### src/rtl/i2s_tx_sched.sv
// I2S transmit scheduler: a free-running phase counter derives MCLK/SCLK/LRCK,
// and a single-entry holding buffer feeds a frame register that is serialised
// MSB-first, one SCLK after each LRCK edge. Every output is registered and
// lags the phase counter by exactly one clk cycle.
module i2s_tx_sched #(
  parameter int MCLK_HALF = 4,
  parameter int SAMPLE_W  = 16
) (
  input  logic                clk,
  input  logic                rst,
  input  logic                s_valid,
  input  logic [SAMPLE_W-1:0] s_left,
  input  logic [SAMPLE_W-1:0] s_right,
  output logic                s_ready,
  output logic                mclk,
  output logic                sclk,
  output logic                lrck,
  output logic                sdata,
  output logic                frame_start,
  output logic                underrun
);

  localparam int L  = $clog2(MCLK_HALF);
  localparam int PW = L + 9;
  localparam logic [5:0] SW6 = 6'(SAMPLE_W);

  // Phase counter and data path state
  logic [PW-1:0]       phase_q, phase_d;
  logic                full_q, full_d;
  logic [SAMPLE_W-1:0] buf_l_q, buf_l_d;
  logic [SAMPLE_W-1:0] buf_r_q, buf_r_d;
  logic [SAMPLE_W-1:0] frm_l_q, frm_l_d;
  logic [SAMPLE_W-1:0] frm_r_q, frm_r_d;

  // Registered outputs
  logic s_ready_q, s_ready_d;
  logic mclk_q, mclk_d;
  logic sclk_q, sclk_d;
  logic lrck_q, lrck_d;
  logic sdata_q, sdata_d;
  logic frame_start_q, frame_start_d;
  logic underrun_q, underrun_d;

  // Decode helpers
  logic                load_s;
  logic                xfer_s;
  logic [4:0]          bit_k_s;
  logic                chan_s;
  logic [SAMPLE_W-1:0] cur_sample_s;
  logic [SAMPLE_W-1:0] shifted_s;
  logic                in_slot_s;

  // Phase advance, frame-load and handshake decode
  always_comb begin
    phase_d = phase_q + PW'(1);
    load_s  = (phase_q == {PW{1'b0}});
    xfer_s  = s_valid & s_ready_q;
  end

  // Holding buffer and frame register; a load empties the buffer before a
  // same-cycle transfer refills it, so a pair arriving at phase 0 is kept
  // for the following frame.
  always_comb begin
    full_d  = full_q;
    buf_l_d = buf_l_q;
    buf_r_d = buf_r_q;
    frm_l_d = frm_l_q;
    frm_r_d = frm_r_q;
    if (load_s) begin
      if (full_q) begin
        frm_l_d = buf_l_q;
        frm_r_d = buf_r_q;
        full_d  = 1'b0;
      end else begin
        frm_l_d = {SAMPLE_W{1'b0}};
        frm_r_d = {SAMPLE_W{1'b0}};
      end
    end else begin
      frm_l_d = frm_l_q;
      frm_r_d = frm_r_q;
    end
    if (xfer_s) begin
      buf_l_d = s_left;
      buf_r_d = s_right;
      full_d  = 1'b1;
    end else begin
      buf_l_d = buf_l_q;
      buf_r_d = buf_r_q;
    end
  end

  // Serial bit select: slot bit k carries sample bit SAMPLE_W-k, zero outside 1..SAMPLE_W
  always_comb begin
    bit_k_s      = phase_q[L+7:L+3];
    chan_s       = phase_q[L+8];
    cur_sample_s = chan_s ? frm_r_q : frm_l_q;
    shifted_s    = cur_sample_s >> (SW6 - {1'b0, bit_k_s});
    in_slot_s    = ({1'b0, bit_k_s} != 6'd0) && ({1'b0, bit_k_s} <= SW6);
    if (in_slot_s) begin
      sdata_d = shifted_s[0];
    end else begin
      sdata_d = 1'b0;
    end
  end

  // Output next-values, all taken from the current phase so they lag by one cycle
  always_comb begin
    mclk_d        = phase_q[L];
    sclk_d        = phase_q[L+2];
    lrck_d        = phase_q[L+8];
    frame_start_d = load_s;
    underrun_d    = load_s & ~full_q;
    s_ready_d     = ~full_d;
  end

  // State and output registers with synchronous active-low reset
  always_ff @(posedge clk) begin
    if (!rst) begin
      phase_q       <= {PW{1'b0}};
      full_q        <= 1'b0;
      buf_l_q       <= {SAMPLE_W{1'b0}};
      buf_r_q       <= {SAMPLE_W{1'b0}};
      frm_l_q       <= {SAMPLE_W{1'b0}};
      frm_r_q       <= {SAMPLE_W{1'b0}};
      s_ready_q     <= 1'b0;
      mclk_q        <= 1'b0;
      sclk_q        <= 1'b0;
      lrck_q        <= 1'b0;
      sdata_q       <= 1'b0;
      frame_start_q <= 1'b0;
      underrun_q    <= 1'b0;
    end else begin
      phase_q       <= phase_d;
      full_q        <= full_d;
      buf_l_q       <= buf_l_d;
      buf_r_q       <= buf_r_d;
      frm_l_q       <= frm_l_d;
      frm_r_q       <= frm_r_d;
      s_ready_q     <= s_ready_d;
      mclk_q        <= mclk_d;
      sclk_q        <= sclk_d;
      lrck_q        <= lrck_d;
      sdata_q       <= sdata_d;
      frame_start_q <= frame_start_d;
      underrun_q    <= underrun_d;
    end
  end

  assign s_ready     = s_ready_q;
  assign mclk        = mclk_q;
  assign sclk        = sclk_q;
  assign lrck        = lrck_q;
  assign sdata       = sdata_q;
  assign frame_start = frame_start_q;
  assign underrun    = underrun_q;

endmodule

### config.mk
export PLATFORM = asap7
export DESIGN_NAME = i2s_tx_sched
export DESIGN_NICKNAME = d
export VERILOG_FILES = /design/src/rtl/i2s_tx_sched.sv
export SDC_FILE = /design/constraint.sdc
export NUM_CORES = 1
export LEC_CHECK = 0
export CAP_MARGIN = 0
export CORE_MARGIN = 2.5
export CORE_UTILIZATION = 41
export CORNER = BC
export CTS_BUF_LIST = BUFx2_ASAP7_75t_R BUFx4_ASAP7_75t_R BUFx8_ASAP7_75t_R
export CTS_CLUSTER_DIAMETER = 50
export DETAILED_ROUTE_END_ITERATION = 6
export DONT_BUFFER_PORTS = 1
export PLACE_DENSITY = 0.64
export SLEW_MARGIN = 20
export SYNTH_ARGS = -nofsm -noshare
export SYNTH_HDL_FRONTEND = slang
export SYNTH_SLANG_ARGS = --single-unit
### constraint.sdc
# times in ps, capacitances in fF
create_clock -name clk -period 300 [get_ports clk]
set_input_delay 30 -clock clk [delete_from_list [all_inputs] [get_ports clk]]
set_output_delay 30 -clock clk [all_outputs]
set_load 2 [all_outputs]
==> out/qor.yml, run 1 <==
clock_tree:
  cts_buffer_depth: 2
  cts_resized: 0
  post_cts.repair.setup_buffers: 0
  cts_max_level: 3
  clock_latency_ps: 48
  cts_made_buffers: 9
  path_clk_slew_ps: 20
  clock_sinks: 83
  tritoncts: "built"
  cts_root_buffer: "BUFx4"
route:
  viasPerCell: 6.41
  m3RoutedLength_um: 382
  vias: 2976
  drtIter0Drc: 115
  wl_m4_um: 71
  drc: 0
  m2_length_um: 359
  firstDrtPassIters: 4
  post_drt_wl_per_cell_um: 1.84
  routed_wl_um: 854
  drtAntennaViolNets: 0
die:
  pin_count: 42
  die_w_um: 16.0
  rows: 39
  die_h_um: 16.0
  die_area_um2: 255
  initial_core_util_pct: 42.8
  core_um2: 115
worst_setup_path:
  endpoint_kind: "flop"
  crit_type: "flop to flop"
  rrSetupSlack_ps: 54
  cp.required_ps: 335
  r2r_cells: 6
  cp_num_buf_inv: 0
  crit_slowest_cell: "DFFHQNx1"
  crit_fanout: 32
  cp-start-kind: "flop"
  cp_top_family: "simple AND/OR/NAND/NOR gates"
  r2r-end: "frm_l_q[12]$_SDFFE_PN0P_"
  reg2reg_from: "phase_q[6]$_SDFF_PN0_"
  cp_common_cell: "AND2x4"
  max_stage_delay_ps: 57
  arrival_ps: 280
  worstPathCellList: "AND3x4 -> AND2x4 -> AND5x2 -> AND2x4 -> NAND2x2 -> OAI22x1"
grt:
  grt_pass1_vias: 2888
  grt_pass1_wl_mm: 1.38
  grt_overflow: 0
  gr-usage-all-layers_pct: 4.21
  grt_max_degree: 49
timing:
  worstMarginPinSlew_ps: 159
  hold_violations: 0
  period_needed_ps: 246
  rsz0062_at_grt: "no"
  fin_crit_sh_pct: 81.9
  final_max_slew_viol_count: 0
  fmax_mhz: 4070
  whs_ps: 3.09
  skew_ps: 3.19
  max_slew_margin_pct: 50.4
  setup_viol: 0
  tns_ps: 0
synth:
  synth_cell_types: 29
  synth_xor_area_share_pct: 2.28
  ys_seq_area_share_pct: 49.2
  synthAdderAreaFrac_pct: 0
  yosys_warnings: 1
  synthTopCellsByCount: "83 x DFFHQNx1, 52 x NAND2x1, 48 x OA211x2"
  synth_compound_area_share_pct: 23.8
  netlist_instances: 323
  avgSynthCellArea_um2: 0.152
  synth_largest_area_cell: "DFFHQNx1"
  synth_fp_nets: 358
  synth_area_leaders: "DFFHQNx1 49%, OA211x2 11%, OAI22x1 9.5%"
  ys.flop_type: "DFFHQNx1"
  synth_top_area_share_pct: 49.2
  synthArstFlopShare_pct: 0
  yosys.area_share.simple_pct: 18.0
  synth_comb_area_leader: "compound AO/OA/AOI/OAI gates"
  synth_most_common_cell: "DFFHQNx1"
  ys_ff_latch: 83
  synth_area_um2: 49.2
pwr:
  p_leak_nw: 33.9
  powerDensity_nw_per_um2: 14000
  peakVddDrop_uv: 6110
placed_design:
  numPortBuffers: 0
  dp_hpwl_um: 577
  gp_congestion: 0.541
hold_path:
  hp-start: "s_valid"
  hold_end: "s_ready$_SDFF_PN0_"
  hp-class: "primary input to flop"
  min_path_cells: 3
final_layout:
  drive_gt1_share_pct: 44.0
  n_antenna_cell: 0
  nets: 416
  syn_to_final_growth_pct: 14.6
flow_run:
  maxCapViolations: 0
outcome:
  outcome: "finished clean"
## state kept, by name, indices dropped and copies added (netlist names), 11 cells and up
| signal | count |
|---|---|
| buf_l_q | 16 |
| buf_r_q | 16 |
| frm_l_q | 16 |
| frm_r_q | 16 |
| phase_q | 11 |
## cell usage in the layout (no fill, tap or decap), types with 3 or more instances in the layout
| cell | synthesis | layout |
|---|---|---|
| NOR2x1 | 4 | 4 |
| AND3x1 | 8 | 8 |
| AND2x4 | 3 | 3 |
| OA211x2 | 48 | 48 |
| AND2x2 | 7 | 7 |
| OR2x4 | 3 | 3 |
| BUFx3 | 4 | 3 |
| OR3x2 | 4 | 4 |
| BUFx4 | 0 | 9 |
| OR2x2 | 3 | 3 |
| OAI22x1 | 32 | 32 |
| BUFx2 | 13 | 66 |
| DFFHQNx1 | 83 | 83 |
| NAND2x1 | 52 | 51 |
| OR3x1 | 4 | 4 |
| XOR2x2 | 5 | 5 |
| AO21x1 | 4 | 4 |
| OAI21x1 | 5 | 5 |
| INVx1 | 23 | 23 |
## cells by family after synthesis
kind of cell    count (synthesis)
xor+xnor                        7
buf+inv                        47
simple gates                   93
flops                          83
compound gates                 93
## timing repair
item	CTS	global route
hold buffers	66	0
setup endpoints to repair	0	0
hold endpoints to repair	51	0
## final cells by class
type / instances / area [µm²]
Multi-Input combinational cell: 193 / 21.8
Timing Repair Buffer: 71 / 5.37
Sequential cell: 83 / 24.2
Clock inverter: 6 / 0.671
Fill cell: 573 / 58.5
Clock buffer: 10 / 1.09
Inverter: 23 / 1.01
Tap cell: 78 / 2.27
## how the worst max path moves through the flow
stage | from | to | slack, ps | cells after the start
CTS | phase_q[6]$_SDFF_PN0_ | frm_r_q[13]$_SDFFE_PN0P_ | 66 | 6
floorplan | phase_q[0]$_SDFF_PN0_ | phase_q[9]$_SDFF_PN0_ | 80 | 6
detailed placement | phase_q[0]$_SDFF_PN0_ | phase_q[9]$_SDFF_PN0_ | 72 | 6
global placement | phase_q[0]$_SDFF_PN0_ | phase_q[9]$_SDFF_PN0_ | 73 | 6
finish | phase_q[6]$_SDFF_PN0_ | frm_l_q[12]$_SDFFE_PN0P_ | 54 | 6
global route | phase_q[6]$_SDFF_PN0_ | frm_l_q[14]$_SDFFE_PN0P_ | 52 | 6
## worst reg2reg max path, delay by kind of cell, from the launching register on
kind | cells | stage delay [ps]
AOI/OAI and AO/OA | 1 | 51
DFF | 1 | 57
and+or+nand+nor | 5 | 125
## per-stage QoR
stage / cells / util, % / setup slack, ps / cell area [µm²] / power, mW
finish: 464 / 49.1 / 54.4 / 56.4 / 0.789
detailed placement: 382 / 43.4 / 71.6 / 49.8 / 0.531
CTS: 464 / 49.1 / 66.0 / 56.4 / 0.793
global route: 464 / 49.1 / 52.0 / 56.4 / 0.809
floorplan: 323 / - / 79.5 / 49.2 / 0.533
global placement: 382 / 43.4 / 72.6 / 49.8 / 0.531
## power by group
group          internal (mW)  switching, mW
Sequential             0.437         0.0152
Clock                 0.0976          0.151
Combinational         0.0457         0.0417
Total                  0.581          0.208
## per-layer routing
metal / GRT usage (%) / share of wire, % / up-vias
M7: 0 / 0 / -
M6: 0 / 0 / 0
M5: 1.82 / 4.8 / 0
M4: 2.24 / 8.3 / 30
M3: 7.65 / 45 / 97
M2: 9.01 / 42 / 1610
M1: - / - / 1239
Power figures use the tool's default switching activity.
==> run 2, diff against run 1 <==
--- a/config.mk
+++ b/config.mk
@@ -13,7 +13,7 @@
 export CTS_CLUSTER_DIAMETER = 50
 export DETAILED_ROUTE_END_ITERATION = 6
 export DONT_BUFFER_PORTS = 1
-export PLACE_DENSITY = 0.64
+export PLACE_DENSITY = 0.66
 export SLEW_MARGIN = 20
 export SYNTH_ARGS = -nofsm -noshare
 export SYNTH_HDL_FRONTEND = slang
==> constraint.sdc (replaced) <==
# times in ps, capacitances in fF
create_clock -name clk -period 204 [get_ports clk]
set_input_delay 20.4 -clock clk [delete_from_list [all_inputs] [get_ports clk]]
set_output_delay 20.4 -clock clk [all_outputs]
set_load 2 [all_outputs]
==> out/qor.yml, run 2 (synthesized netlist as in run 1, its figures left out) <==
outcome:
  outcome: "finished clean"
clock_tree:
  cts_root_buffer: "BUFx4"
  path_clk_slew_ps: 19
  clock_sinks: 83
  cts_max_level: 3
  cts_buffer_depth: 2
  tritoncts: "built"
  cts_made_buffers: 9
  clock_latency_ps: 48
route:
  drtIter0Drc: 58
  post_drt_wl_per_cell_um: 1.81
  drc: 0
  drtAntennaViolNets: 0
  m2_length_um: 352
  routed_wl_um: 897
  top_layer: "M5"
  wl_m4_um: 81
  vias: 3128
  m3RoutedLength_um: 431
  viasPerCell: 6.31
  firstDrtPassIters: 4
die:
  core_um2: 115
  rows: 39
  die_area_um2: 255
  initial_core_util_pct: 42.8
  pin_count: 42
  die_w_um: 16.0
  die_h_um: 16.0
pwr:
  p_sw_share_pct: 24.3
  total_power_mw: 1.22
  peakVddDrop_uv: 8610
  p_int_mw: 0.924
  power_frac_comb_pct: 11.9
  switchingPower_mw: 0.296
  p_leak_nw: 39.1
  p_clk_share_pct: 33.6
  powerDensity_nw_per_um2: 20400
  seqPwrFrac_pct: 54.5
timing:
  fin_crit_sh_pct: 98.4
  setup_viol: 0
  whs_ps: 3.42
  final_max_slew_viol_count: 0
  fin_ws_ps: 3.23
  max_slew_margin_pct: 62.5
  fmax_mhz: 4980
  skew_ps: 2.86
  hold_violations: 0
  tns_ps: 0
  worstMarginPinSlew_ps: 120
  rsz0062_at_grt: "yes"
  period_needed_ps: 201
final_layout:
  layout_commonest_cell: "DFFHQNx1"
  drive_gt1_share_pct: 48.6
  final_cell_mix: "83 x DFFHQNx1, 78 x BUFx2, 51 x NAND2x1, 48 x OA211x2, 32 x OAI22x1"
  nets: 448
  n_antenna_cell: 0
  syn_to_final_growth_pct: 21.5
  final_core_util_pct: 52.0
grt:
  grt_pass1_vias: 2953
  grt_overflow: 0
  grt_pass1_wl_mm: 1.41
  gr-usage-all-layers_pct: 4.36
  grt_max_degree: 49
worst_setup_path:
  cp_common_cell: "AND2x4"
  cp-start-kind: "flop"
  arrival_ps: 237
  r2r_cells: 7
  cp_num_buf_inv: 1
  crit_fanout: 7
  crit_slowest_cell: "DFFHQNx1"
  crit_type: "flop to flop"
  worstPathCellList: "AND3x4 -> AND2x4 -> AND5x2 -> AND2x4 -> NAND2x2 -> BUFx3 -> OAI22x1"
  endpoint_kind: "flop"
  cp_top_family: "simple AND/OR/NAND/NOR gates"
  cp.required_ps: 240
  max_stage_delay_ps: 47
  cp_num_cells: 7
placed_design:
  gp_congestion: 0.549
  numPortBuffers: 0
  dp_hpwl_um: 614
  pre_cts_ws_ps: 1.07
flow_run:
  maxCapViolations: 0
hold_path:
  hp-class: "primary input to flop"
  min_path_cells: 3
[run 2: cell count changes in the layout (fill, tap and decap cells not counted), sizes merged]
cell	change
INV	-2
BUF	+35
CKINVDC	-1
[run 2: timing repair]
action | in CTS | in global routing
resized for setup | 0 | 2
hold buffers | 66 | 12
endpoints found under the setup margin | 0 | 2
hold endpoints to repair | 51 | 12
setup buffers | 0 | 5
[run 2: layer usage]
metal,vias to the layer above,global-route usage (%)
M3,104,8.11
M5,0,1.58
M6,0,0
M1,1303,-
M2,1691,8.85
M7,-,0
M4,30,2.90
[run 2: final cells by class]
cell class / count / area [µm²]
clock buffer: 13 / 1.62
clock inverter: 3 / 0.233
fill: 578 / 55.1
inverter: 23 / 1.02
multi-input combinational: 193 / 21.8
sequential: 83 / 24.2
tap: 78 / 2.27
timing repair buffer: 103 / 8.65
[run 2: metrics by stage]
step / cells / cell area [µm²]
after floorplan: 323 / 49.2
after global placement: 396 / 51.6
after detailed placement: 396 / 51.6
after CTS: 478 / 58.2
after global routing: 496 / 59.8
final: 496 / 59.8
[run 2: power groups by stage]
| stage | clock [mW] | combinational (mW) | sequential (mW) |
|---|---|---|---|
| 3_5_place_dp | 0 | 0.103 | 0.688 |
| 4_1_cts | 0.416 | 0.141 | 0.665 |
| 2_1_floorplan | 0 | 0.0968 | 0.687 |
| 5_1_grt | 0.434 | 0.153 | 0.665 |
| 3_3_place_gp | 0 | 0.102 | 0.688 |
| 6_report | 0.409 | 0.146 | 0.664 |
[run 2: tightest hold or removal path, stage by stage]
cell and delay (ps):
BUFx2 10, OA211x2 21, BUFx2 13
[run 2: worst paths after layout]
check,from,end,slack [ps]
worst min-delay path,s_right[3],buf_r_q[3]$_SDFFE_PN0P_,3
worst max register to register,phase_q[5]$_SDFF_PN0_,frm_l_q[3]$_SDFFE_PN0P_,3
worst min register to register,frm_l_q[0]$_SDFFE_PN0P_,frm_l_q[0]$_SDFFE_PN0P_,35
worst max-delay path,phase_q[5]$_SDFF_PN0_,frm_l_q[3]$_SDFFE_PN0P_,3
